This design was run with modified .lib files in place of the original ASAP7 PDK's. Gate delays, capacitances and power were changed (see the excerpt below), so these are not the results of the original ASAP7. The PDK's .lef, .gds and wire RC files are unchanged.

==> src/rtl/vcd_change_decoder.sv <==
// Byte-serial decoder for simplified VCD text: "#<time>" lines advance the scaled
// current time, "<v><id>" lines emit timestamped change events through a ready/valid port.
module vcd_change_decoder #(
  parameter int TIME_W  = 64,
  parameter int TS_MULT = 1000
) (
  input  logic              clock,
  input  logic              reset,
  input  logic              in_valid,
  input  logic [7:0]        in_byte,
  output logic              in_ready,
  output logic              evt_valid,
  input  logic              evt_ready,
  output logic [TIME_W-1:0] evt_time,
  output logic [1:0]        evt_val,
  output logic [7:0]        evt_id,
  output logic [TIME_W-1:0] cur_time,
  output logic              err_fmt,
  output logic              err_ovf,
  output logic              err_order
);

  localparam logic [2:0] S_LINE = 3'd0;
  localparam logic [2:0] S_TIME = 3'd1;
  localparam logic [2:0] S_VID  = 3'd2;
  localparam logic [2:0] S_VEOL = 3'd3;
  localparam logic [2:0] S_SKIP = 3'd4;

  logic [2:0]        state_q, state_d;
  logic [TIME_W-1:0] acc_q, acc_d;
  logic              have_dig_q, have_dig_d;
  logic [1:0]        val_q, val_d;
  logic [7:0]        id_q, id_d;
  logic [TIME_W-1:0] cur_time_q, cur_time_d;
  logic              err_fmt_q, err_fmt_d;
  logic              err_ovf_q, err_ovf_d;
  logic              err_order_q, err_order_d;
  logic              evt_valid_q;
  logic [TIME_W-1:0] evt_time_q;
  logic [1:0]        evt_val_q;
  logic [7:0]        evt_id_q;
  logic              load_evt;

  logic              fire, is_nl, is_cr, is_dig, is_val, is_id;
  logic [1:0]        val_code;
  logic [TIME_W+3:0] acc_ext, acc_mul;
  logic              acc_ovf;
  logic [TIME_W+31:0] scaled;
  logic              scl_ovf;
  logic [TIME_W-1:0] commit_t;

  assign in_ready = !(evt_valid_q && !evt_ready);
  assign fire     = in_valid && in_ready;
  assign is_nl    = (in_byte == 8'h0A);
  assign is_cr    = (in_byte == 8'h0D);
  assign is_dig   = (in_byte >= 8'h30) && (in_byte <= 8'h39);
  assign is_id    = (in_byte >= 8'h21) && (in_byte <= 8'h7E);

  always_comb begin
    is_val   = 1'b1;
    val_code = 2'd0;
    case (in_byte)
      "0":      val_code = 2'd0;
      "1":      val_code = 2'd1;
      "x", "X": val_code = 2'd2;
      "z", "Z": val_code = 2'd3;
      default:  is_val = 1'b0;
    endcase
  end

  // acc*10+d computed 4 bits wider so any carry past TIME_W flags saturation
  assign acc_ext  = {4'b0, acc_q};
  assign acc_mul  = (acc_ext << 3) + (acc_ext << 1) + {{TIME_W{1'b0}}, in_byte[3:0]};
  assign acc_ovf  = |acc_mul[TIME_W+3:TIME_W];
  assign scaled   = {32'b0, acc_q} * {{TIME_W{1'b0}}, 32'(TS_MULT)};
  assign scl_ovf  = |scaled[TIME_W+31:TIME_W];
  assign commit_t = scl_ovf ? {TIME_W{1'b1}} : scaled[TIME_W-1:0];

  always_comb begin
    state_d     = state_q;
    acc_d       = acc_q;
    have_dig_d  = have_dig_q;
    val_d       = val_q;
    id_d        = id_q;
    cur_time_d  = cur_time_q;
    err_fmt_d   = err_fmt_q;
    err_ovf_d   = err_ovf_q;
    err_order_d = err_order_q;
    load_evt    = 1'b0;
    if (fire && !is_cr) begin
      case (state_q)
        S_LINE: begin
          if (in_byte == "#") begin
            state_d    = S_TIME;
            acc_d      = '0;
            have_dig_d = 1'b0;
          end else if (is_val) begin
            state_d = S_VID;
            val_d   = val_code;
          end else if (!is_nl) begin
            state_d   = S_SKIP;
            err_fmt_d = 1'b1;
          end
        end
        S_TIME: begin
          if (is_dig) begin
            acc_d      = acc_ovf ? {TIME_W{1'b1}} : acc_mul[TIME_W-1:0];
            have_dig_d = 1'b1;
            if (acc_ovf) err_ovf_d = 1'b1;
          end else if (is_nl) begin
            state_d = S_LINE;
            if (!have_dig_q) begin
              err_fmt_d = 1'b1;
            end else begin
              if (scl_ovf) err_ovf_d = 1'b1;
              if (commit_t < cur_time_q) err_order_d = 1'b1;
              else                       cur_time_d  = commit_t;
            end
          end else begin
            state_d   = S_SKIP;
            err_fmt_d = 1'b1;
          end
        end
        S_VID: begin
          if (is_id) begin
            state_d = S_VEOL;
            id_d    = in_byte;
          end else begin
            // a newline here already ends the bad line; skipping would eat the next one
            state_d   = is_nl ? S_LINE : S_SKIP;
            err_fmt_d = 1'b1;
          end
        end
        S_VEOL: begin
          if (is_nl) begin
            state_d  = S_LINE;
            load_evt = 1'b1;
          end else begin
            state_d   = S_SKIP;
            err_fmt_d = 1'b1;
          end
        end
        S_SKIP:  if (is_nl) state_d = S_LINE;
        default: state_d = S_LINE;
      endcase
    end
  end

  always_ff @(posedge clock) begin
    if (reset) begin
      state_q     <= S_LINE;
      acc_q       <= '0;
      have_dig_q  <= 1'b0;
      val_q       <= 2'd0;
      id_q        <= 8'd0;
      cur_time_q  <= '0;
      err_fmt_q   <= 1'b0;
      err_ovf_q   <= 1'b0;
      err_order_q <= 1'b0;
    end else begin
      state_q     <= state_d;
      acc_q       <= acc_d;
      have_dig_q  <= have_dig_d;
      val_q       <= val_d;
      id_q        <= id_d;
      cur_time_q  <= cur_time_d;
      err_fmt_q   <= err_fmt_d;
      err_ovf_q   <= err_ovf_d;
      err_order_q <= err_order_d;
    end
  end

  // load only happens on an accepted byte, so a held event is never overwritten
  always_ff @(posedge clock) begin
    if (reset) begin
      evt_valid_q <= 1'b0;
      evt_time_q  <= '0;
      evt_val_q   <= 2'd0;
      evt_id_q    <= 8'd0;
    end else if (load_evt) begin
      evt_valid_q <= 1'b1;
      evt_time_q  <= cur_time_q;
      evt_val_q   <= val_q;
      evt_id_q    <= id_q;
    end else if (evt_ready) begin
      evt_valid_q <= 1'b0;
    end
  end

  assign evt_valid = evt_valid_q;
  assign evt_time  = evt_time_q;
  assign evt_val   = evt_val_q;
  assign evt_id    = evt_id_q;
  assign cur_time  = cur_time_q;
  assign err_fmt   = err_fmt_q;
  assign err_ovf   = err_ovf_q;
  assign err_order = err_order_q;

endmodule

==> config.mk <==
export PLATFORM = asap7
export DESIGN_NAME = vcd_change_decoder
export DESIGN_NICKNAME = d
export VERILOG_FILES = /design/src/rtl/vcd_change_decoder.sv
export SDC_FILE = /design/constraint.sdc
export NUM_CORES = 1
export LEC_CHECK = 0
export BC_NLDM_LIB_FILES = /design/modified/asap7sc7p5t_AO_RVT_FF_nldm_211120.lib /design/modified/asap7sc7p5t_INVBUF_RVT_FF_nldm_220122.lib /design/modified/asap7sc7p5t_OA_RVT_FF_nldm_211120.lib /design/modified/asap7sc7p5t_SIMPLE_RVT_FF_nldm_211120.lib /design/modified/asap7sc7p5t_SEQ_RVT_FF_nldm_220123.lib
export BUFFER_PORTS_ARGS = -buffer_cell BUFx4_ASAP7_75t_R
export CORE_MARGIN = 1
export CORE_UTILIZATION = 60
export CORNER = BC
export CTS_BUF_LIST = BUFx4_ASAP7_75t_R BUFx8_ASAP7_75t_R
export DETAILED_ROUTE_END_ITERATION = 8
export PLACE_DENSITY = 0.8
export SLEW_MARGIN = 25
export SYNTH_ARGS = -nofsm -noshare
export SYNTH_HDL_FRONTEND = slang
export SYNTH_SLANG_ARGS = --single-unit
==> constraint.sdc <==
# times in ps, capacitances in fF
create_clock -name clock -period 2340 [get_ports clock]
set_clock_uncertainty 15 [all_clocks]
set_input_delay 468 -clock clock [delete_from_list [all_inputs] [get_ports clock]]
set_output_delay 468 -clock clock [all_outputs]
set_load 2 [all_outputs]
==> asap7_excerpts/config.mk <==
# Excerpt of asap7/config.mk
# A value set with ?= is a default, which the design's own settings replace.
export DONT_USE_CELLS          = *x1p*_ASAP7* *xp*_ASAP7*
export DONT_USE_CELLS          += SDF* ICG*
export IO_PLACER_H             ?= M4
export IO_PLACER_V             ?= M5
export PLACE_DENSITY ?= 0.60
export MIN_ROUTING_LAYER       ?= M2
export MIN_CLK_ROUTING_LAYER   ?= M4
export MAX_ROUTING_LAYER       ?= M7
==> asap7_excerpts/tech.lef <==
# Excerpt of asap7/lef/asap7_tech_1x_201209.lef
LAYER M1
  TYPE ROUTING ;
  DIRECTION VERTICAL ;
  PITCH 0.036 ;
  WIDTH 0.018 ;
END M1
LAYER M2
  TYPE ROUTING ;
  DIRECTION HORIZONTAL ;
  WIDTH 0.018 ;
  PITCH 0.045 0.036 ;
END M2
LAYER M3
  TYPE ROUTING ;
  DIRECTION VERTICAL ;
  PITCH 0.036 ;
  WIDTH 0.018 ;
END M3
LAYER M4
  TYPE ROUTING ;
  DIRECTION HORIZONTAL ;
  PITCH 0.048 ;
  WIDTH 0.024 ;
END M4
LAYER M5
  TYPE ROUTING ;
  DIRECTION VERTICAL ;
  PITCH 0.048 ;
  WIDTH 0.024 ;
END M5
LAYER M6
  TYPE ROUTING ;
  DIRECTION HORIZONTAL ;
  PITCH 0.064 ;
  WIDTH 0.032 ;
END M6
LAYER M7
  TYPE ROUTING ;
  DIRECTION VERTICAL ;
  PITCH 0.064 ;
  WIDTH 0.032 ;
  TYPE ROUTING ;
  DIRECTION VERTICAL ;
END M7
# Excerpt of asap7/lef/asap7sc7p5t_28_R_1x_220121a.lef
SITE asap7sc7p5t
  CLASS CORE ;
  SIZE 0.054 BY 0.270 ;
END asap7sc7p5t
==> asap7_excerpts/setRC.tcl <==
# Excerpt of asap7/setRC.tcl
# kohm/um and fF/um, for estimates until the routed wires are extracted.
set_layer_rc -layer M2 -resistance 4.62311E-02 -capacitance 1.84542E-01
set_layer_rc -layer M3 -resistance 3.63251E-02 -capacitance 1.53955E-01
set_layer_rc -layer M4 -resistance 2.03083E-02 -capacitance 1.89434E-01
set_layer_rc -layer M5 -resistance 1.93005E-02 -capacitance 1.71593E-01
set_layer_rc -layer M6 -resistance 1.18619E-02 -capacitance 1.76146E-01
set_layer_rc -layer M7 -resistance 1.25311E-02 -capacitance 1.47030E-01
set_wire_rc -signal -resistance 3.23151E-02 -capacitance 1.73323E-01
set_wire_rc -clock -resistance 5.13971E-02 -capacitance 1.44549E-01
==> asap7_excerpts/modified/cells.lib <==
/* Modified .lib (not the original ASAP7 values) */
/* Excerpt of the modified library that the flow read. It holds, for a selection of cell families,
   the type with the most instances after synthesis (run 1). It also covers part of the worst setup
   path after layout (run 1). Delay tables are given for some arcs of that path, cut to the rows and
   columns near its slews and loads. Of an arc's conditions, only those that set its delay on the
   path are kept. The other tables are samples, cut to their first index points. All files have the
   units and conditions of the first. Everything else is left out. */
/* /design/modified/asap7sc7p5t_AO_RVT_FF_nldm_211120.lib (modified) */
library (asap7sc7p5t_AO_RVT_FF_nldm_211120) {
  delay_model : table_lookup;
  capacitive_load_unit (1,ff);
  leakage_power_unit : "1pW";
  time_unit : "1ps";
  voltage_unit : "1V";
  nom_voltage : 0.77;
  lu_table_template (delay_template_7x7_x1) {
    variable_1 : input_net_transition;
    variable_2 : total_output_net_capacitance;
  }
  cell (AO21x1_ASAP7_75t_R) {
    area : 0.08748;
    leakage_power () {
      value : 74.6337;
    }
    pin (Y) {
      direction : output;
      function : "(A1 * A2) + (B)";
    }
    pin (A1) {
      direction : input;
      capacitance : 0.582808;
      rise_capacitance : 0.582808;
      fall_capacitance : 0.574901;
    }
    pin (A2) {
      direction : input;
      capacitance : 0.596123;
      rise_capacitance : 0.596123;
      fall_capacitance : 0.595961;
    }
    pin (B) {
      direction : input;
      capacitance : 0.596395;
      rise_capacitance : 0.589209;
      fall_capacitance : 0.596395;
    }
  }
  cell (AO21x2_ASAP7_75t_R) {
    area : 0.10206;
    pin (Y) {
      direction : output;
      function : "(A1 * A2) + (B)";
      timing () {
        related_pin : "A1";
        timing_sense : positive_unate;
        timing_type : combinational;
        cell_fall (delay_template_7x7_x1) {
          index_1 ("20, 40, 80");
          index_2 ("23.04, 46.08");
          values ( \
            "76.3815, 117.826", \
            "85.1782, 126.248", \
            "96.8545, 138.391" \
          );
        }
      }
    }
    pin (A1) {
      direction : input;
      capacitance : 0.582457;
      rise_capacitance : 0.582457;
      fall_capacitance : 0.576133;
    }
    pin (A2) {
      direction : input;
      capacitance : 0.597425;
      rise_capacitance : 0.597353;
      fall_capacitance : 0.597425;
    }
    pin (B) {
      direction : input;
      capacitance : 0.597662;
      rise_capacitance : 0.590899;
      fall_capacitance : 0.597662;
    }
  }
}
/* /design/modified/asap7sc7p5t_INVBUF_RVT_FF_nldm_220122.lib (modified) */
library (asap7sc7p5t_INVBUF_RVT_FF_nldm_211120) {
  lu_table_template (delay_template_7x7_x1) {
    variable_1 : input_net_transition;
    variable_2 : total_output_net_capacitance;
  }
  cell (BUFx2_ASAP7_75t_R) {
    area : 0.0729;
    leakage_power () {
      value : 93.9369;
    }
    pin (Y) {
      direction : output;
      function : "A";
    }
    pin (A) {
      direction : input;
      capacitance : 0.54819;
      rise_capacitance : 0.54819;
      fall_capacitance : 0.547871;
    }
  }
  cell (BUFx3_ASAP7_75t_R) {
    area : 0.08748;
    pin (Y) {
      direction : output;
      function : "A";
      timing () {
        related_pin : "A";
        timing_sense : positive_unate;
        timing_type : combinational;
        cell_fall (delay_template_7x7_x1) {
          index_1 ("80, 160");
          index_2 ("23.04, 46.08");
          values ( \
            "56.4157, 77.9395", \
            "68.0357, 89.4115" \
          );
        }
      }
    }
    pin (A) {
      direction : input;
      capacitance : 0.658837;
      rise_capacitance : 0.658698;
      fall_capacitance : 0.658837;
    }
  }
  cell (INVx1_ASAP7_75t_R) {
    area : 0.04374;
    leakage_power () {
      value : 26.4191;
    }
    pin (Y) {
      direction : output;
      function : "!A";
      timing () {
        related_pin : "A";
        timing_sense : negative_unate;
        timing_type : combinational;
        cell_rise (delay_template_7x7_x1) {
          index_1 ("40, 80, 160, 320");
          index_2 ("0.72, 1.44, 2.88, 5.76, 11.52, 23.04, 46.08");
          values ( \
            "16.2156, 21.5407, 30.017, 42.852, 64.233, 106.459, 190.414", \
            "21.7951, 29.1063, 40.4054, 57.6846, 83.5709, 125.946, 209.84", \
            "29.9221, 39.6274, 54.6822, 78.2594, 112.836, 164.662, 250.459", \
            "42.145, 54.9409, 75.1779, 106.294, 153.567, 222.61, 327.519" \
          );
        }
      }
    }
    pin (A) {
      direction : input;
      capacitance : 0.635856;
      rise_capacitance : 0.635821;
      fall_capacitance : 0.635856;
    }
  }
}
/* /design/modified/asap7sc7p5t_OA_RVT_FF_nldm_211120.lib (modified) */
library (asap7sc7p5t_OA_RVT_FF_nldm_211120) {
  lu_table_template (delay_template_7x7_x1) {
    variable_1 : input_net_transition;
    variable_2 : total_output_net_capacitance;
  }
  cell (OA21x2_ASAP7_75t_R) {
    area : 0.10206;
    leakage_power () {
      value : 137.336;
    }
    pin (Y) {
      direction : output;
      function : "(A1 * B) + (A2 * B)";
    }
    pin (A1) {
      direction : input;
      capacitance : 0.581256;
      rise_capacitance : 0.573513;
      fall_capacitance : 0.581256;
    }
    pin (A2) {
      direction : input;
      capacitance : 0.609581;
      rise_capacitance : 0.609581;
      fall_capacitance : 0.609516;
    }
    pin (B) {
      direction : input;
      capacitance : 0.598142;
      rise_capacitance : 0.598142;
      fall_capacitance : 0.591497;
    }
  }
  cell (OAI21x1_ASAP7_75t_R) {
    area : 0.11664;
    pin (Y) {
      direction : output;
      function : "(!A1 * !A2) + (!B)";
      timing () {
        related_pin : "A2";
        timing_sense : negative_unate;
        timing_type : combinational;
        cell_fall (delay_template_7x7_x1) {
          index_1 ("10, 20");
          index_2 ("1.44, 2.88");
          values ( \
            "13.4517, 18.016", \
            "15.8406, 20.8511" \
          );
        }
      }
    }
    pin (A1) {
      direction : input;
      capacitance : 1.16486;
      rise_capacitance : 1.16486;
      fall_capacitance : 1.15142;
    }
    pin (A2) {
      direction : input;
      capacitance : 1.01418;
      rise_capacitance : 1.01295;
      fall_capacitance : 1.01418;
    }
    pin (B) {
      direction : input;
      capacitance : 1.29616;
      rise_capacitance : 1.29557;
      fall_capacitance : 1.29616;
    }
  }
}
/* /design/modified/asap7sc7p5t_SIMPLE_RVT_FF_nldm_211120.lib (modified) */
library (asap7sc7p5t_SIMPLE_RVT_FF_nldm_250407) {
  lu_table_template (delay_template_7x7) {
    variable_1 : input_net_transition;
    variable_2 : total_output_net_capacitance;
  }
  power_lut_template (power_template_7x7) {
    variable_1 : input_transition_time;
    variable_2 : total_output_net_capacitance;
  }
  cell (AND2x2_ASAP7_75t_R) {
    area : 0.08748;
    cell_leakage_power : 125.204;
    leakage_power () {
      value : 125.204;
    }
    pin (Y) {
      direction : output;
      function : "(A * B)";
    }
    pin (A) {
      direction : input;
      capacitance : 0.390214;
      rise_capacitance : 0.390214;
      fall_capacitance : 0.382423;
    }
    pin (B) {
      direction : input;
      capacitance : 0.398138;
      rise_capacitance : 0.397536;
      fall_capacitance : 0.398138;
    }
  }
  cell (AND3x1_ASAP7_75t_R) {
    area : 0.08748;
    pin (Y) {
      direction : output;
      function : "(A * B * C)";
      timing () {
        related_pin : "B";
        timing_sense : positive_unate;
        timing_type : combinational;
        cell_rise (delay_template_7x7) {
          index_1 ("10, 20, 40");
          index_2 ("1.44, 2.88");
          values ( \
            "32.505, 39.6302", \
            "35.5051, 42.6448", \
            "39.9382, 47.2411" \
          );
        }
      }
    }
    pin (A) {
      direction : input;
      capacitance : 0.450792;
      rise_capacitance : 0.450171;
      fall_capacitance : 0.450792;
    }
    pin (B) {
      direction : input;
      capacitance : 0.422588;
      rise_capacitance : 0.422588;
      fall_capacitance : 0.41488;
    }
    pin (C) {
      direction : input;
      capacitance : 0.445338;
      rise_capacitance : 0.445338;
      fall_capacitance : 0.4371;
    }
  }
  cell (FAx1_ASAP7_75t_R) {
    area : 0.20412;
    cell_leakage_power : 132.341;
    leakage_power () {
      value : 132.341;
    }
    pin (CON) {
      direction : output;
      function : "(!A * !B) + (!A * !CI) + (!B * !CI)";
      timing () {
        related_pin : "CI";
        timing_sense : negative_unate;
        timing_type : combinational;
        when : "(A * !B)";
        cell_fall (delay_template_7x7) {
          index_1 ("20, 40, 80, 160");
          index_2 ("1.44, 2.88");
          values ( \
            "21.6519, 28.6646", \
            "27.4053, 35.648", \
            "34.6497, 45.5128", \
            "43.6381, 57.7735" \
          );
        }
      }
      internal_power () {
        related_pin : "CI";
        rise_power (power_template_7x7) {
          index_1 ("5, 10, 20");
          index_2 ("0.72, 1.44, 2.88");
          values ( \
            "0.631452, 0.6358, 0.639004", \
            "0.622159, 0.628979, 0.634869", \
            "0.607537, 0.617484, 0.627133" \
          );
        }
      }
    }
    pin (SN) {
      direction : output;
      function : "(A * B * !CI) + (A * !B * CI) + (!A * B * CI) + (!A * !B * !CI)";
    }
    pin (A) {
      direction : input;
      capacitance : 1.83895;
      rise_capacitance : 1.83895;
      fall_capacitance : 1.83726;
    }
    pin (B) {
      direction : input;
      capacitance : 2.01778;
      rise_capacitance : 2.01484;
      fall_capacitance : 2.01778;
    }
    pin (CI) {
      direction : input;
      capacitance : 1.48616;
      rise_capacitance : 1.48414;
      fall_capacitance : 1.48616;
    }
  }
  cell (NAND2x1_ASAP7_75t_R) {
    area : 0.08748;
    cell_leakage_power : 99.311;
    leakage_power () {
      value : 99.311;
    }
    pin (Y) {
      direction : output;
      function : "(!A) + (!B)";
      timing () {
        related_pin : "A";
        timing_sense : negative_unate;
        timing_type : combinational;
        cell_rise (delay_template_7x7) {
          index_1 ("5, 10, 20");
          index_2 ("0.72, 1.44");
          values ( \
            "8.29779, 10.4402", \
            "10.0516, 12.2068", \
            "13.1549, 15.7193" \
          );
        }
      }
    }
    pin (A) {
      direction : input;
      capacitance : 0.766076;
      rise_capacitance : 0.766076;
      fall_capacitance : 0.74217;
    }
    pin (B) {
      direction : input;
      capacitance : 0.76719;
      rise_capacitance : 0.766047;
      fall_capacitance : 0.76719;
    }
  }
  cell (NOR2x1_ASAP7_75t_R) {
    area : 0.08748;
    cell_leakage_power : 45.4142;
    leakage_power () {
      value : 45.4142;
    }
    pin (Y) {
      direction : output;
      function : "(!A * !B)";
      timing () {
        related_pin : "A";
        timing_sense : negative_unate;
        timing_type : combinational;
        cell_rise (delay_template_7x7) {
          index_1 ("5, 10");
          index_2 ("0.72, 1.44, 2.88");
          values ( \
            "8.78647, 11.2328, 16.0174", \
            "10.3647, 12.8891, 17.6977" \
          );
        }
      }
    }
    pin (A) {
      direction : input;
      capacitance : 0.99139;
      rise_capacitance : 0.958003;
      fall_capacitance : 0.99139;
    }
    pin (B) {
      direction : input;
      capacitance : 1.00481;
      rise_capacitance : 1.00481;
      fall_capacitance : 1.00303;
    }
  }
  cell (OR2x2_ASAP7_75t_R) {
    area : 0.08748;
    cell_leakage_power : 100.391;
    leakage_power () {
      value : 100.391;
    }
    pin (Y) {
      direction : output;
      function : "(A) + (B)";
    }
    pin (A) {
      direction : input;
      capacitance : 0.57986;
      rise_capacitance : 0.567126;
      fall_capacitance : 0.57986;
    }
    pin (B) {
      direction : input;
      capacitance : 0.577762;
      rise_capacitance : 0.577762;
      fall_capacitance : 0.577186;
    }
  }
  cell (OR5x1_ASAP7_75t_R) {
    area : 0.11664;
    pin (Y) {
      direction : output;
      function : "(A) + (B) + (C) + (D) + (E)";
      timing () {
        related_pin : "A";
        timing_sense : positive_unate;
        timing_type : combinational;
        cell_rise (delay_template_7x7) {
          index_1 ("10, 20");
          index_2 ("0.72, 1.44");
          values ( \
            "15.814, 18.3213", \
            "18.756, 21.2902" \
          );
        }
      }
    }
    pin (A) {
      direction : input;
      capacitance : 0.573013;
      rise_capacitance : 0.573013;
      fall_capacitance : 0.57109;
    }
    pin (B) {
      direction : input;
      capacitance : 0.527703;
      rise_capacitance : 0.516195;
      fall_capacitance : 0.527703;
    }
    pin (C) {
      direction : input;
      capacitance : 0.525679;
      rise_capacitance : 0.513612;
      fall_capacitance : 0.525679;
    }
    pin (D) {
      direction : input;
      capacitance : 0.526089;
      rise_capacitance : 0.513085;
      fall_capacitance : 0.526089;
    }
    pin (E) {
      direction : input;
      capacitance : 0.567265;
      rise_capacitance : 0.553434;
      fall_capacitance : 0.567265;
    }
  }
  cell (XNOR2x2_ASAP7_75t_R) {
    area : 0.16038;
    cell_leakage_power : 132.754;
    leakage_power () {
      value : 132.754;
    }
    pin (Y) {
      direction : output;
      function : "(A * B) + (!A * !B)";
      internal_power () {
        related_pin : "B";
        rise_power (power_template_7x7) {
          index_1 ("5, 10, 20");
          index_2 ("1.44, 2.88, 5.76");
          values ( \
            "1.48626, 1.50972, 1.52962", \
            "1.47206, 1.49411, 1.51524", \
            "1.46346, 1.48595, 1.50727" \
          );
        }
      }
    }
    pin (A) {
      direction : input;
      capacitance : 1.08224;
      rise_capacitance : 1.07583;
      fall_capacitance : 1.08224;
    }
    pin (B) {
      direction : input;
      capacitance : 1.01434;
      rise_capacitance : 1.01434;
      fall_capacitance : 0.918217;
    }
  }
  cell (XOR2x2_ASAP7_75t_R) {
    area : 0.16038;
    pin (Y) {
      direction : output;
      function : "(A * !B) + (!A * B)";
      timing () {
        related_pin : "B";
        timing_sense : non_unate;
        timing_type : combinational;
        cell_rise (delay_template_7x7) {
          index_1 ("40, 80, 160");
          index_2 ("2.88, 5.76, 11.52");
          values ( \
            "48.1342, 54.2074, 65.1395", \
            "56.9191, 63.0039, 73.9403", \
            "69.9081, 76.0058, 86.9685" \
          );
        }
      }
    }
    pin (A) {
      direction : input;
      capacitance : 0.995826;
      rise_capacitance : 0.918719;
      fall_capacitance : 0.995826;
    }
    pin (B) {
      direction : input;
      capacitance : 1.08174;
      rise_capacitance : 1.08174;
      fall_capacitance : 1.0752;
    }
  }
}
/* /design/modified/asap7sc7p5t_SEQ_RVT_FF_nldm_220123.lib (modified) */
library (asap7sc7p5t_SEQ_RVT_FF_nldm_220123) {
  lu_table_template (delay_template_7x7) {
    variable_1 : input_net_transition;
    variable_2 : total_output_net_capacitance;
  }
  power_lut_template (passive_power_template_7x1) {
    variable_1 : input_transition_time;
  }
  cell (DFFHQNx1_ASAP7_75t_R) {
    area : 0.2916;
    leakage_power () {
      value : 110.01;
    }
    pin (QN) {
      direction : output;
      function : "IQN";
      timing () {
        related_pin : "CLK";
        timing_sense : non_unate;
        timing_type : rising_edge;
        cell_fall (delay_template_7x7) {
          index_1 ("10, 20");
          index_2 ("5.76, 11.52, 23.04");
          values ( \
            "93.5172, 120.09, 169.183", \
            "98.4002, 125.028, 174.068" \
          );
        }
      }
    }
    pin (CLK) {
      direction : input;
      capacitance : 0.459369;
      rise_capacitance : 0.455355;
      fall_capacitance : 0.459369;
      internal_power () {
        when : "(!D * !QN)";
        fall_power (passive_power_template_7x1) {
          index_1 ("5, 10");
          values ( \
            "1.1241, 1.11503" \
          );
        }
      }
    }
    pin (D) {
      direction : input;
      capacitance : 0.546788;
      rise_capacitance : 0.546788;
      fall_capacitance : 0.544945;
    }
    ff (IQN,IQNN) {
      clocked_on : "CLK";
      next_state : "!D";
    }
  }
}
(results with the modified .lib)
; Yosys cells after proc, flatten, opt, wreduce, memory -nomap -nowiden
; Index checks and enable logic that the tools add are counted.
[word_totals]
reg_bits = 220
memories = 0
rom_bits = 0
latchBits = 0
ram_bits = 0
[classes]
n_lt_le_gt_ge = 5
n_reduce_logical = 28
n_mux = 36
addsub = 2
n_eq_ne = 23
bitwise_logic = 3
multipliers = 1
div_mod_pow = 0
n_shift = 0
[op_table]
columns = operator, count
row1 = two-way mux 64 bit, 4
row2 = one-hot mux 64 bit (2 select lines), 1
row3 = "multiplier 64 x 7 -> 71 bit, second input constant", 1
row4 = adder 67 x 65 -> 68 bit, 1
row5 = adder 68 x 4 -> 68 bit, 1
row6 = < comparator 64 bit, 1
row7 = "== test 8 x 7 -> 1 bit, second input constant", 4
row8 = "== test 8 x 6 -> 1 bit, second input constant", 3
row9 = two-way mux 3 bit, 7
row10 = two-way mux 1 bit, 20
row11 = AND reduction 6 bit, 3
row12 = "== test 8 x 4 -> 1 bit, second input constant", 2
row13 = ">= comparator 8 x 6 -> 1 bit, second input constant", 2
row14 = one-hot mux 3 bit (5 select lines), 1
row15 = "inequality test 2 bit, second input constant", 7
row16 = AND reduction 4 bit, 3
row17 = nonzero test 2 bit, 5
row18 = OR reduction 10 bit, 1
row19 = "less-or-equal comparator 8 x 6 -> 1 bit, second input constant", 1
row20 = "less-or-equal comparator 8 x 7 -> 1 bit, second input constant", 1
row21 = AND reduction 7 bit, 1
row22 = "== test 3 x 2 -> 1 bit, second input constant", 2
row23 = one-hot mux 2 bit (3 select lines), 1
row24 = OR reduction 6 bit, 1
row25 = 15 further kinds, 24

; Longest topological paths before layout
; Gate-level depths: netlist (run 1).
[depth]
depth_word = 7
mapped_depth = 31
ltp_nobuf = 25

; Least setup slack after synthesis (run 1)
; OpenSTA, ideal clock, no wires.
[synth_path]
kind = reg2reg
startpoint = register acc_q[30]
endpoint = register cur_time_q[4], in the netlist cur_time[4]
arrival_ps = 1163.5
period_less_slack_ps = 1198.7
stages_incl_launch_ff = 31
required_ps = 2304.8
n_path_buf = 5
setup_slack_ps = 1141.3
setup_time_ps = 20.2
path_cell_list = DFFHQNx1 BUFx2 INVx1 FAx1 INVx1 FAx1 FAx1 FAx1 XOR2x2 AND4x1 AND3x1 AO32x1 OA21x2 AO21x1 AOI21x1 NAND3x1 AND4x1 AND4x1 AND5x2 BUFx6f BUFx4f NAND2x1 AOI22x1 AND5x1 AND4x1 AND4x1 OAI21x1 AO21x1 BUFx4f BUFx6f AOI221x1
[synth_via]
elab_chain_cells = 6
[synth_rtl]
columns = item, line
row1 = start: declaration, 30  ; logic [TIME_W-1:0] acc_q, acc_d;
row2 = start signal: assignment, 152  ; acc_q <= '0;
row3 = start signal: assignment, 162  ; acc_q <= acc_d;
row4 = multiplier 64 x 7 -> 71 bit (*), 75  ; assign scaled = {32'b0, acc_q} * {{TIME_W{1'b0}}, 32'(TS_MULT)};
row5 = OR reduction 10 bit, 76  ; assign scl_ovf = |scaled[TIME_W+31:TIME_W];
row6 = two-way mux 64 bit (*), 77  ; assign commit_t = scl_ovf ? {TIME_W{1'b1}} : scaled[TIME_W-1:0];
row7 = < comparator 64 bit, 116  ; if (commit_t < cur_time_q) err_order_d = 1'b1;
row8 = inverter 1 bit (no source line), n/a
row9 = AND reduction 6 bit (no source line), n/a
row10 = end signal: assignment, 166  ; cur_time_q <= cur_time_d;
row11 = end: declaration, 34  ; logic [TIME_W-1:0] cur_time_q, cur_time_d;
; Every way passes the cells marked *; elsewhere a longest branch is shown, timed or not.
; A chain may end at the register's enable or synchronous reset.

; Worst setup path after layout (run 1)
[layout_path]
startpoint = register acc_q[40]
endpoint = register cur_time_q[3], in the netlist cur_time[3]
; The elaborated chain is that of the path after synthesis.

; The excerpt's cells in the synthesized netlist (run 1)
[synth_cell_usage]
columns = cell_type, count, area_um2
row1 = INVx1, 454, 19.858
row2 = NAND2x1, 264, 23.095
row3 = FAx1, 242, 49.397
row4 = XNOR2x2, 231, 37.048
row5 = DFFHQNx1, 216, 62.986
row6 = AO21x1, 209, 18.283
row7 = OA21x2, 195, 19.902
row8 = BUFx2, 181, 13.195
row9 = XOR2x2, 177, 28.387
row10 = AND2x2, 168, 14.697
row11 = AND3x1, 148, 12.947
row12 = OR2x2, 139, 12.160
row13 = NOR2x1, 124, 10.848
row14 = OAI21x1, 60, 6.998
row15 = BUFx3, 11, 0.962
row16 = OR5x1, 9, 1.050
row17 = AO21x2, 2, 0.204
row18 = types not in the excerpt (33), 745, 94.916
row19 = all cells, 3575, 426.932

; Worst setup path after layout (run 1), arc by arc
; Extracted parasitics: loads include the wires, and delays are computed at the effective capacitance, not at the whole load.
[layout_path_start]
kind = reg2reg
launch_clock_arrival_ps = 83.0
[layout_arcs]
columns = cell_type, arc, edges, input_wire_delay_ps, in_slew_ps, load_fF, cell_delay_ps
row1 = DFFHQNx1, CLK -> QN, rise -> fall, 0.0, 16.2, 15.86, 140.3
row2 = INVx1, A -> Y, fall -> rise, 2.7, 162.9, 12.16, 115.6
row3 = FAx1, B -> SN, rise -> fall, 2.1, 151.7, 1.04, 70.2
row4 = INVx1, A -> Y, fall -> rise, 0.1, 53.7, 1.75, 26.0
row5 = FAx1, CI -> CON, rise -> fall, 0.2, 32.3, 2.11, 28.7
row6 = FAx1, CON -> SN, fall -> rise, 0.0, 38.6, 1.57, 24.9
row7 = FAx1, CI -> CON, rise -> fall, 0.1, 47.8, 2.12, 32.9
row8 = FAx1, CON -> SN, fall -> rise, 0.0, 42.9, 1.59, 26.1
row9 = FAx1, CI -> SN, rise -> fall, 0.1, 50.7, 4.14, 96.2
row10 = XOR2x2, B -> Y, fall -> rise, 0.4, 107.7, 4.11, 63.8
row11 = AND4x1, B -> Y, rise -> rise, 0.4, 25.5, 2.20, 47.2
row12 = AND3x1, B -> Y, rise -> rise, 0.2, 31.3, 1.62, 38.9
row13 = [... 7 more ...], n/a, n/a, n/a, n/a, n/a, n/a
row14 = AND5x2, D -> Y, rise -> rise, 0.1, 21.6, 19.62, 93.1
row15 = BUFx6f, A -> Y, rise -> rise, 0.9, 110.2, 13.89, 37.1
row16 = BUFx3, A -> Y, rise -> rise, 2.2, 25.1, 57.62, 61.5
row17 = AND3x1, A -> Y, rise -> rise, 36.5, 191.0, 1.00, 60.5
row18 = OA31x2, A2 -> Y, rise -> rise, 0.1, 21.8, 0.73, 35.6
row19 = OR5x1, A -> Y, rise -> rise, 0.1, 12.2, 0.64, 16.1
row20 = AND5x1, B -> Y, rise -> rise, 0.1, 9.1, 1.19, 45.9
row21 = OA31x2, A3 -> Y, rise -> rise, 0.1, 24.2, 1.80, 37.4
row22 = OAI21x1, A2 -> Y, rise -> fall, 0.3, 17.0, 2.62, 19.0
row23 = AO21x2, A1 -> Y, fall -> fall, 0.2, 30.4, 27.41, 85.9
row24 = BUFx3, A -> Y, fall -> fall, 4.3, 119.7, 39.64, 67.3
row25 = AOI221x1, A2 -> Y, fall -> rise, 17.5, 108.0, 0.81, 31.7
[layout_path_end]
arrival_ps = 1664.4
required_ps = 2382.4
setup_slack_ps = 718.0

(results with the modified .lib)
==> results of run 1 <==
==> layer usage <==
layer,global-route usage,vias to the layer above,share of wire
M5,0.01076,0,0.0096
M1,-,11460,-
M3,0.2541,2163,0.48
M7,0,-,0
M4,0.02281,125,0.13
M6,0,0,0
M2,0.3313,17510,0.38
==> power breakdown <==
part           switching [W]  internal [W]
clock network      0.0000552      0.000107
registers        0.000000567      0.000215
logic             0.00000533    0.00000371
==> state kept, by name (all words and copies together) (netlist names) <==
signal / flops
evt_id: 8
err_ovf: 1
state_q: 3
acc_q: 64
err_order: 1
have_dig_q: 1
err_fmt: 1
evt_val: 2
evt_time: 62
evt_valid: 1
id_q: 8
cur_time: 62
val_q: 2
==> cell families (layout without fill, tap and decap cells) <==
| kind of cell | after synthesis | after routing | share of synthesized area |
|---|---|---|---|
| xor gates and xnor gates | 409 | 409 | 0.1537 |
| buffers and inverters | 669 | 685 | 0.08579 |
| adders and majority gates | 387 | 387 | 0.1603 |
| AOI/OAI and AO/OA | 812 | 812 | 0.2241 |
| DFF | 216 | 216 | 0.1475 |
| and+or+nand+nor | 1082 | 1082 | 0.2287 |
==> cells in the mapped netlist (55+ instances only) <==
| cell type | number | area (µm²) |
|---|---|---|
| INVx1_ASAP7_75t_R | 454 | 19.86 |
| NAND2x1_ASAP7_75t_R | 264 | 23.09 |
| FAx1_ASAP7_75t_R | 242 | 49.40 |
| XNOR2x2_ASAP7_75t_R | 231 | 37.05 |
| DFFHQNx1_ASAP7_75t_R | 216 | 62.99 |
| AO21x1_ASAP7_75t_R | 209 | 18.28 |
| OA21x2_ASAP7_75t_R | 195 | 19.90 |
| BUFx2_ASAP7_75t_R | 181 | 13.19 |
| XOR2x2_ASAP7_75t_R | 177 | 28.39 |
| AND2x2_ASAP7_75t_R | 168 | 14.70 |
| AND3x1_ASAP7_75t_R | 148 | 12.95 |
| MAJx2_ASAP7_75t_R | 145 | 19.03 |
| OR2x2_ASAP7_75t_R | 139 | 12.16 |
| OR3x1_ASAP7_75t_R | 135 | 11.81 |
| NOR2x1_ASAP7_75t_R | 124 | 10.85 |
| OA211x2_ASAP7_75t_R | 115 | 13.41 |
| AOI221x1_ASAP7_75t_R | 73 | 14.90 |
| OAI21x1_ASAP7_75t_R | 60 | 6.998 |
| AOI21x1_ASAP7_75t_R | 55 | 6.415 |
==> through the flow <==
stage	cells	setup slack [ps]	total power, W
6_report	3837	718.0	0.0003869
3_3_place_gp	3777	738.0	0.0002320
3_5_place_dp	3783	758.7	0.0002321
4_1_cts	3835	748.6	0.0003873
2_1_floorplan	3575	1141	0.0002309
5_1_grt	3837	675.5	0.0003927
==> area by class of cell <==
type | instances | area [µm²] | share of cell area
clock buffers | 40 | 6.269 | 0.01410
clock inverters | 12 | 1.341 | 0.003017
inverters | 460 | 20.32 | 0.04572
multi-input cells | 2690 | 327.6 | 0.7370
flip-flops and latches | 216 | 62.99 | 0.1417
well taps | 246 | 7.173 | 0.01614
repair buffers | 173 | 18.84 | 0.04237
==> worst max-delay path by stage <==
| stage | startpoint | end | slack (ps) | cells past startpoint |
|---|---|---|---|---|
| after detailed placement | acc_q[40] | cur_time[3] | 759 | 28 |
| final | acc_q[40] | cur_time[3] | 718 | 28 |
| after floorplan | acc_q[30] | cur_time[4] | 1141 | 30 |
| after global placement | acc_q[53] | cur_time[7] | 738 | 27 |
| after global routing | acc_q[40] | cur_time[3] | 676 | 28 |
| after CTS | acc_q[40] | cur_time[41] | 749 | 28 |
==> impl_summary.log, run 1 <==
INFO  metric place_congestion = 0.5992
INFO  metric clock-root-buffer = BUFx8_ASAP7_75t_R
INFO  metric setup_repair_after_global_routing_missed_its_margin = no
INFO  metric final.min_clock_period = 1622 ps
INFO  metric cts_tree = done
INFO  metric area_growth = 4.125%
INFO  metric layout-drive-gt1-share = 0.3999
INFO  metric core_region_area = 704.4 µm²
INFO  metric cpPeakStageDelay = 140 ps
INFO  metric yosysSeqAreaShare = 0.1475
INFO  metric i_o_pins = 155
INFO  metric fillers = 3742
INFO  metric routed_wire_length_per_instance = 2.327 µm
INFO  metric cts_hold_buf = 0
INFO  metric num_vias = 31260
INFO  metric totalNegativeSetupSlack = 0 ps
INFO  metric drt-initial-drc-count = 840
INFO  metric report.final.slew_viol_count = 0
INFO  metric worstPathArrival = 1664 ps
INFO  metric cts_setup_buffers = 0
INFO  metric clock_tree.buffer_depth = 3
INFO  metric ff2ff_setup_slack = 718 ps
INFO  metric numCtsBuffers = 28
INFO  metric remaining_drc_errors = 0
INFO  metric route.final.wire_length = 8928 µm
INFO  metric critical-path-top-delay-family = simple AND/OR/NAND/NOR gates
INFO  metric worstSkewPairLatency = 84 ps
INFO  metric io_buffer_count = 154
INFO  metric min_delay_worst_endpoint = err_fmt
INFO  metric postPlaceCellArea = 436.3 µm²
INFO  metric largest_net_degree_at_the_start_of_global_routing = 87
INFO  metric hold_ws = 50.93 ps
INFO  metric cts_htree_levels = 1
INFO  metric floorplan.die_area = 822.2 µm²
INFO  metric worst_hold_path_type = flip-flop to flip-flop
INFO  metric number_of_cells_on_the_worst_reg_to_reg_path = 28
INFO  metric num-nets-final = 3823
INFO  metric cts.sink_count = 216
INFO  metric wl_m4 = 1160 µm
INFO  metric antenna_left = 0
INFO  metric regToRegStartpoint = acc_q[40]
INFO  metric hold_start = err_fmt
INFO  metric worstSetupEndpointType = flip-flop
INFO  metric timing.critical_path.required = 2382 ps
INFO  metric syn_area_per_cell = 0.1194 µm²
INFO  metric hold_violations = 0
INFO  metric hpwlAfterDp = 6994 µm
INFO  metric viasPerCell = 8.146
INFO  metric grt_first_pass_wirelength = 14160 µm
INFO  metric timing.critical_path.from_type = flip-flop
INFO  metric grt_pass1_vias = 27560
INFO  metric yosys_register_bits = 216
INFO  metric timing.final.setup_violations = 0
INFO  metric ir_worst_vdd = 1.506 mV
INFO  metric tightest_slew = 240.0 ps
INFO  metric type_of_the_setup_path_with_the_least_slack = flip-flop to flip-flop
INFO  metric slowest_cell_on_crit_path = DFFHQNx1_ASAP7_75t_R
INFO  metric min_path_cells = 1
INFO  metric status = completed
INFO  metric effective_utilization_at_floorplan = 0.6061
INFO  metric final_area = 444.5 µm²
INFO  metric die_width = 28.67 µm
INFO  metric grt_use_total = 0.1274
INFO  metric max-cap-violations = 0
INFO  metric netlist_area = 426.9 µm²
INFO  metric synth_nets = 3829
INFO  metric yosys.cell_types.count = 50
INFO  metric die_span_in_y = 28.67 µm
INFO  metric p_leak = 345.1 nW
INFO  metric worst_path_maximum_fanout = 78
INFO  metric wl_m3 = 4325 µm
INFO  metric worst_setup_hold_path_clk_slew = 16 ps
INFO  metric rows = 98
INFO  metric post_cts_resized = 0
INFO  metric timing.fmax = 616.5 MHz
INFO  metric ys_async_sr_fraction = 0
INFO  metric postSynth.topFlopCell = DFFHQNx1_ASAP7_75t_R
INFO  metric syn-instance-count = 3575
INFO  metric cp_num_buf_inv = 5
INFO  metric grt_overflow = 0
INFO  metric layout_commonest_cell = INVx1_ASAP7_75t_R
INFO  metric drt_first_pass_iters = 4
INFO  metric fin_crit_sh = 0.6931
INFO  metric max-slew-margin-rel = 0.2501
INFO  metric layout.cells.most_common_list = 453 x INVx1_ASAP7_75t_R, 263 x NAND2x1_ASAP7_75t_R, 242 x FAx1_ASAP7_75t_R, 231 x XNOR2x2_ASAP7_75t_R, 216 x DFFHQNx1_ASAP7_75t_R
INFO  metric drt-m2-wl = 3355 µm
INFO  metric n_antenna_cell = 0
INFO  metric ys_warn_count = 1
INFO  metric power_density = 870.2 nW/µm²
INFO  metric worst_r2r_endpoint = cur_time[3]
INFO  metric final_core_utilization = 0.6311
(Power assumes the default switching activity.)
==> run 2: changes to the inputs <==
--- a/config.mk
+++ b/config.mk
@@ -8,11 +8,11 @@
 export BC_NLDM_LIB_FILES = /design/modified/asap7sc7p5t_AO_RVT_FF_nldm_211120.lib /design/modified/asap7sc7p5t_INVBUF_RVT_FF_nldm_220122.lib /design/modified/asap7sc7p5t_OA_RVT_FF_nldm_211120.lib /design/modified/asap7sc7p5t_SIMPLE_RVT_FF_nldm_211120.lib /design/modified/asap7sc7p5t_SEQ_RVT_FF_nldm_220123.lib
 export BUFFER_PORTS_ARGS = -buffer_cell BUFx4_ASAP7_75t_R
 export CORE_MARGIN = 1
-export CORE_UTILIZATION = 60
+export CORE_UTILIZATION = 58
 export CORNER = BC
 export CTS_BUF_LIST = BUFx4_ASAP7_75t_R BUFx8_ASAP7_75t_R
 export DETAILED_ROUTE_END_ITERATION = 8
-export PLACE_DENSITY = 0.8
+export PLACE_DENSITY = 0.81
 export SLEW_MARGIN = 25
 export SYNTH_ARGS = -nofsm -noshare
 export SYNTH_HDL_FRONTEND = slang
==> constraint.sdc (replaced) <==
# times in ps, capacitances in fF
create_clock -name clock -period 1370 [get_ports clock]
set_clock_uncertainty 15 [all_clocks]
set_input_delay 274 -clock clock [delete_from_list [all_inputs] [get_ports clock]]
set_output_delay 274 -clock clock [all_outputs]
set_load 2 [all_outputs]
(results with the modified .lib)
==> run 2 against run 1 <==
  * First-iteration DRC count is 4.6% lower
  * Global-route usage is 0.35 points lower
  * Fmax is 22% higher
  * Routed wire length is 0.28% higher
  * Non-clock buffer count is 67 higher
  * Sequential cell count stayed put
==> impl_summary.log, run 2 (same netlist as run 1, synthesis figures left out) <==
INFO  metric status = completed
INFO  metric largest_register_ffs = 64
INFO  metric post_cts_resized = 0
INFO  metric grt_overflow = 0
INFO  metric final.min_clock_period = 1331 ps
INFO  metric routed_wire_length_per_instance = 2.291 µm
INFO  metric route.final.wire_length = 8953 µm
INFO  metric clock_tree.buffer_depth = 3
INFO  metric cts_htree_levels = 1
INFO  metric effective_utilization_at_floorplan = 0.5845
INFO  metric i_o_pins = 155
INFO  metric timing.fmax = 751.2 MHz
INFO  metric floorplan.die_area = 848.6 µm²
INFO  metric cpPeakStageDelay = 103 ps
INFO  metric rows = 100
INFO  metric antenna_left = 0
INFO  metric num_vias = 31610
INFO  metric remaining_drc_errors = 0
INFO  metric worst_path_maximum_fanout = 44
INFO  metric drt_first_pass_iters = 4
INFO  metric hold_violations = 0
INFO  metric report.final.slew_viol_count = 0
INFO  metric layout.cells.most_common_list = 453 x INVx1_ASAP7_75t_R, 263 x NAND2x1_ASAP7_75t_R, 242 x FAx1_ASAP7_75t_R, 231 x XNOR2x2_ASAP7_75t_R, 216 x DFFHQNx1_ASAP7_75t_R
INFO  metric cts.sink_count = 216
INFO  metric worstSkewPairLatency = 83 ps
INFO  metric timing.final.setup_violations = 0
INFO  metric timing.critical_path.required = 1410 ps
INFO  metric clock-root-buffer = BUFx8_ASAP7_75t_R
INFO  metric die_width = 29.13 µm
INFO  metric layout_commonest_cell = INVx1_ASAP7_75t_R
INFO  metric largest_net_degree_at_the_start_of_global_routing = 86
INFO  metric setup_slack_after_layout = 38.73 ps
INFO  metric wl_m3 = 4385 µm
INFO  metric cts_setup_buffers = 0
INFO  metric power_density = 1470 nW/µm²
INFO  metric timing.critical_path.mode_cell = AND4x1_ASAP7_75t_R
INFO  metric cts_tree = done
INFO  metric layout-drive-gt1-share = 0.4104
INFO  metric fin_crit_sh = 0.9717
INFO  metric globalRoutem2Util = 0.3204
INFO  metric area_growth = 5.409%
INFO  metric place_worst_setup_slack = 52.69 ps
INFO  metric worstPathArrival = 1371 ps
INFO  metric totalNegativeSetupSlack = 0 ps
INFO  metric n_antenna_cell = 0
INFO  metric p_leak = 355.5 nW
INFO  metric tightest_slew = 213.6 ps
INFO  metric p_total = 0.0006613 W
INFO  metric worst_setup_hold_path_clk_slew = 14 ps
INFO  metric viasPerCell = 8.087
INFO  metric grt_pass1_vias = 27690
INFO  metric grt_use_total = 0.1238
INFO  metric timing.critical_path.from_type = flip-flop
INFO  metric die_span_in_y = 29.13 µm
INFO  metric global_route.usage.m4 = 0.02030
INFO  metric num-nets-final = 3890
INFO  metric io_buffer_count = 154
INFO  metric largest_register = acc_q
INFO  metric final_area = 450.0 µm²
INFO  metric place_congestion = 0.6072
INFO  metric grt_first_pass_wirelength = 14250 µm
INFO  metric ir_worst_vdd = 2.541 mV
INFO  metric hold_ws = 52.87 ps
INFO  metric hpwlAfterDp = 7047 µm
INFO  metric wl_m4 = 1117 µm
INFO  metric postPlaceCellArea = 442.7 µm²
INFO  metric type_of_the_setup_path_with_the_least_slack = flip-flop to flip-flop
INFO  metric drt-m2-wl = 3322 µm
INFO  metric grt_busiest_layer = M2
INFO  metric setup_repair_after_global_routing_missed_its_margin = no
INFO  metric slowest_cell_on_crit_path = FAx1_ASAP7_75t_R
INFO  metric worst_hold_path_type = flip-flop to flip-flop
INFO  metric max-slew-margin-rel = 0.3324
INFO  metric numCtsBuffers = 27
INFO  metric cts_hold_buf = 0
INFO  metric fillers = 3777
INFO  metric worstSetupEndpointType = flip-flop
INFO  metric layout.area.seq = 62.99 µm²
INFO  metric max-cap-violations = 0
INFO  metric globalRoutem3Util = 0.2482
INFO  metric drt-initial-drc-count = 801
INFO  metric multi_input_gate_area_in_the_final_layout = 327.7 µm²
INFO  metric core_region_area = 730.5 µm²
## run 2: changes by cell type in the layout (fill, tap and decap cells not counted), sizes merged
cell / before / now
AO21: 211 / 212
INV: 470 / 472
CKINVDC: 2 / 0
BUF: 213 / 278
## run 2: worst paths after layout
check / depth (start not counted) / to / from / slack, ps
worst max-delay path: 28 / cur_time[38] / acc_q[56] / 39
worst min-delay path: 1 / err_fmt / err_fmt / 53
worst max register to register: 28 / cur_time[38] / acc_q[56] / 39
worst min register to register: 1 / err_fmt / err_fmt / 53
## run 2: area by class of cell
cell class | count | share of cell area
Inverter | 460 | 0.04513
Sequential cell | 216 | 0.1400
Clock buffer | 38 | 0.01396
Clock inverter | 12 | 0.002073
Timing Repair Buffer | 240 | 0.05443
Tap cell | 251 | 0.01626
Multi-Input combinational cell | 2691 | 0.7282
## run 2: report_power, final
part | total (W) | internal [W] | switching, W
clock | 0.000277 | 0.000184 | 0.0000936
combinational | 0.0000157 | 0.00000632 | 0.00000902
sequential | 0.000368 | 0.000367 | 0.000000994
total | 0.000661 | 0.000557 | 0.000104
## run 2: routing by layer
layer	part of all wire	vias to the layer above
M1	-	11600
M2	0.37	17670
M3	0.49	2191
M4	0.12	135
M5	0.013	6
M6	0.00078	0
M7	0	-
## run 2: metrics by stage
step           utilization  std cells
2_1_floorplan            -       3575
3_3_place_gp        0.6043       3852
3_5_place_dp        0.6061       3857
4_1_cts             0.6160       3907
5_1_grt             0.6161       3908
6_report            0.6161       3908
## run 2: worst max-delay path: cells and delay by family, from the launching register on
kind / cells / cell delay (ps)
compound gates: 7 / 258
xor+xnor: 1 / 69
fa+ha+maj: 4 / 277
buf+inv: 6 / 211
flops: 1 / 62
simple gates: 10 / 390
==> run 3: changes to the inputs <==
--- a/config.mk
+++ b/config.mk
@@ -7,6 +7,7 @@
 export LEC_CHECK = 0
 export BC_NLDM_LIB_FILES = /design/modified/asap7sc7p5t_AO_RVT_FF_nldm_211120.lib /design/modified/asap7sc7p5t_INVBUF_RVT_FF_nldm_220122.lib /design/modified/asap7sc7p5t_OA_RVT_FF_nldm_211120.lib /design/modified/asap7sc7p5t_SIMPLE_RVT_FF_nldm_211120.lib /design/modified/asap7sc7p5t_SEQ_RVT_FF_nldm_220123.lib
 export BUFFER_PORTS_ARGS = -buffer_cell BUFx4_ASAP7_75t_R
+export CORE_ASPECT_RATIO = 0.6
 export CORE_MARGIN = 1
 export CORE_UTILIZATION = 58
 export CORNER = BC
(results with the modified .lib)
==> run 3 against run 2 <==
  * Clock-buffer cell count increased by 2
  * Fmax down 0.29%
  * Critical path depth grew 1
  * First-iteration DRC count grew 39%
  * Final cell count decreased by 0.82%
  * Utilization increased by 0.27 points
  * Via count is 4.0% higher
  * Sequential share of layout area about the same
  * Cell area about the same
  * Sequential cell count did not move
  * Largest cell class unchanged
==> impl_summary.log, run 3 (same netlist as run 1, synthesis figures left out) <==
INFO  metric status = completed
INFO  metric max-slew-margin-rel = 0.3165
INFO  metric n_antenna_cell = 0
INFO  metric hold_ws = 53.43 ps
INFO  metric place_congestion = 0.6280
INFO  metric layout-drive-gt1-share = 0.4179
INFO  metric grt_first_pass_wirelength = 15160 µm
INFO  metric tightest_slew = 218.7 ps
INFO  metric power_density = 1470 nW/µm²
INFO  metric regToRegStartpoint = acc_q[16]
INFO  metric i_o_pins = 155
INFO  metric clock_tree.buffer_depth = 3
INFO  metric slowest_cell_on_crit_path = AND5x2_ASAP7_75t_R
INFO  metric fin_crit_sh = 0.9745
INFO  metric rows = 77
INFO  metric worst_setup_hold_path_clk_slew = 14 ps
INFO  metric worstSetupEndpointType = flip-flop
INFO  metric timing.critical_path.required = 1413 ps
INFO  metric type_of_the_setup_path_with_the_least_slack = flip-flop to flip-flop
INFO  metric largest_register_ffs = 64
INFO  metric clock-root-buffer = BUFx8_ASAP7_75t_R
INFO  metric num_vias = 32870
INFO  metric viasPerCell = 8.481
INFO  metric grt_overflow = 0
INFO  metric report.final.slew_viol_count = 0
INFO  metric place_worst_setup_slack = 37.90 ps
INFO  metric layout.area.seq = 62.99 µm²
INFO  metric cts_tree = done
INFO  metric largest_register = acc_q
INFO  metric final.min_clock_period = 1335 ps
INFO  metric die_span_in_y = 23.02 µm
INFO  metric cpPeakStageDelay = 75 ps
INFO  metric layout_commonest_cell = INVx1_ASAP7_75t_R
INFO  metric effective_utilization_at_floorplan = 0.5869
INFO  metric die_width = 37.03 µm
INFO  metric largest_net_degree_at_the_start_of_global_routing = 86
INFO  metric worst_hold_path_type = flip-flop to flip-flop
INFO  metric ir_worst_vdd = 1.585 mV
INFO  metric grt_use_total = 0.1355
INFO  metric antenna_left = 0
INFO  metric timing.critical_path.mode_cell = FAx1_ASAP7_75t_R
INFO  metric hpwlAfterDp = 7842 µm
INFO  metric numCtsBuffers = 26
INFO  metric cts_htree_levels = 1
INFO  metric worstPathArrival = 1378 ps
INFO  metric floorplan.die_area = 852.1 µm²
INFO  metric fillers = 3638
INFO  metric timing.critical_path.from_type = flip-flop
INFO  metric hold_violations = 0
INFO  metric worst_path_maximum_fanout = 70
INFO  metric drt_first_pass_iters = 6
INFO  metric setup_slack_after_layout = 34.89 ps
INFO  metric timing.fmax = 749.0 MHz
INFO  metric timing.final.setup_violations = 0
INFO  metric cts_hold_buf = 0
INFO  metric remaining_drc_errors = 0
INFO  metric route.final.wire_length = 9861 µm
INFO  metric cts.sink_count = 216
INFO  metric hold_start = err_fmt
INFO  metric worst_setup_path_startpoint = acc_q[16]
INFO  metric worstSkewPairLatency = 83 ps
INFO  metric max-cap-violations = 0
INFO  metric area_growth = 5.437%
INFO  metric p_leak = 358.4 nW
INFO  metric layout.cells.most_common_list = 441 x INVx1_ASAP7_75t_R, 263 x NAND2x1_ASAP7_75t_R, 242 x FAx1_ASAP7_75t_R, 231 x XNOR2x2_ASAP7_75t_R, 216 x DFFHQNx1_ASAP7_75t_R
INFO  metric totalNegativeSetupSlack = 0 ps
INFO  metric num-nets-final = 3919
INFO  metric multi_input_gate_area_in_the_final_layout = 327.7 µm²
INFO  metric routed_wire_length_per_instance = 2.544 µm
INFO  metric setup_repair_after_global_routing_missed_its_margin = no
INFO  metric core_region_area = 727.5 µm²
INFO  metric grt_pass1_vias = 27780
INFO  metric io_buffer_count = 154
INFO  metric drt-initial-drc-count = 1111
[run 3: changes by cell type in the layout (fill, tap and decap cells not counted), sizes merged]
| cell | delta |
|---|---|
| INV | -6 |
| BUF | +32 |
| AND5 | +1 |
| AO21 | -1 |
[run 3: through the flow]
stage / cell area (µm²) / utilization / std cells / total power, W
floorplan: 426.9 / - / 3575 / 0.0003941
global placement: 439.6 / 0.6043 / 3795 / 0.0003965
detailed placement: 440.1 / 0.6049 / 3797 / 0.0003966
CTS: 447.1 / 0.6145 / 3843 / 0.0006626
global route: 450.1 / 0.6188 / 3876 / 0.0006723
finish: 450.1 / 0.6188 / 3876 / 0.0006618
[run 3: repair_timing]
action	CTS	global route
gates resized for setup	0	12
endpoints found under the setup margin	0	62
setup buffers	0	32
endpoints found under the hold margin	0	0
[run 3: cell type report]
| type | count | share of cell area |
|---|---|---|
| Multi-Input combinational cell | 2691 | 0.7281 |
| Sequential cell | 216 | 0.1399 |
| Clock inverter | 6 | 0.0009393 |
| Timing Repair Buffer | 270 | 0.05850 |
| Tap cell | 193 | 0.01250 |
| Clock buffer | 40 | 0.01458 |
| Inverter | 460 | 0.04551 |
[run 3: power breakdown]
group	internal (W)	leakage [nW]	total (W)	switching (W)
registers	0.000367	26.0	0.000368	0.00000100
clock network	0.000188	6.31	0.000278	0.0000898
logic	0.00000636	326	0.0000159	0.00000920
[run 3: layer usage]
layer	track usage	vias to the layer above	wire length, µm
M1	-	11650	-
M3	0.2173	3015	3946
M6	0	0	4
M4	0.04985	199	1881
M2	0.3922	18000	3874
M7	0	-	0
M5	0.01295	8	154
[run 3: final timing paths]
| kind | to | slack [ps] | cells past startpoint |
|---|---|---|---|
| setup / recovery | cur_time[13] | 35 | 29 |
| hold / removal | err_fmt | 53 | 1 |
| setup reg to reg | cur_time[13] | 35 | 29 |
| hold reg to reg | err_fmt | 53 | 1 |
[run 3: critical path, delay by kind of cell (launching register included)]
family          cells  cell delay (ps)
compound gates     10              348
fa+ha+maj           4              240
buf+inv             6              237
simple gates        6              234
xor+xnor            3              109
flops               1               62
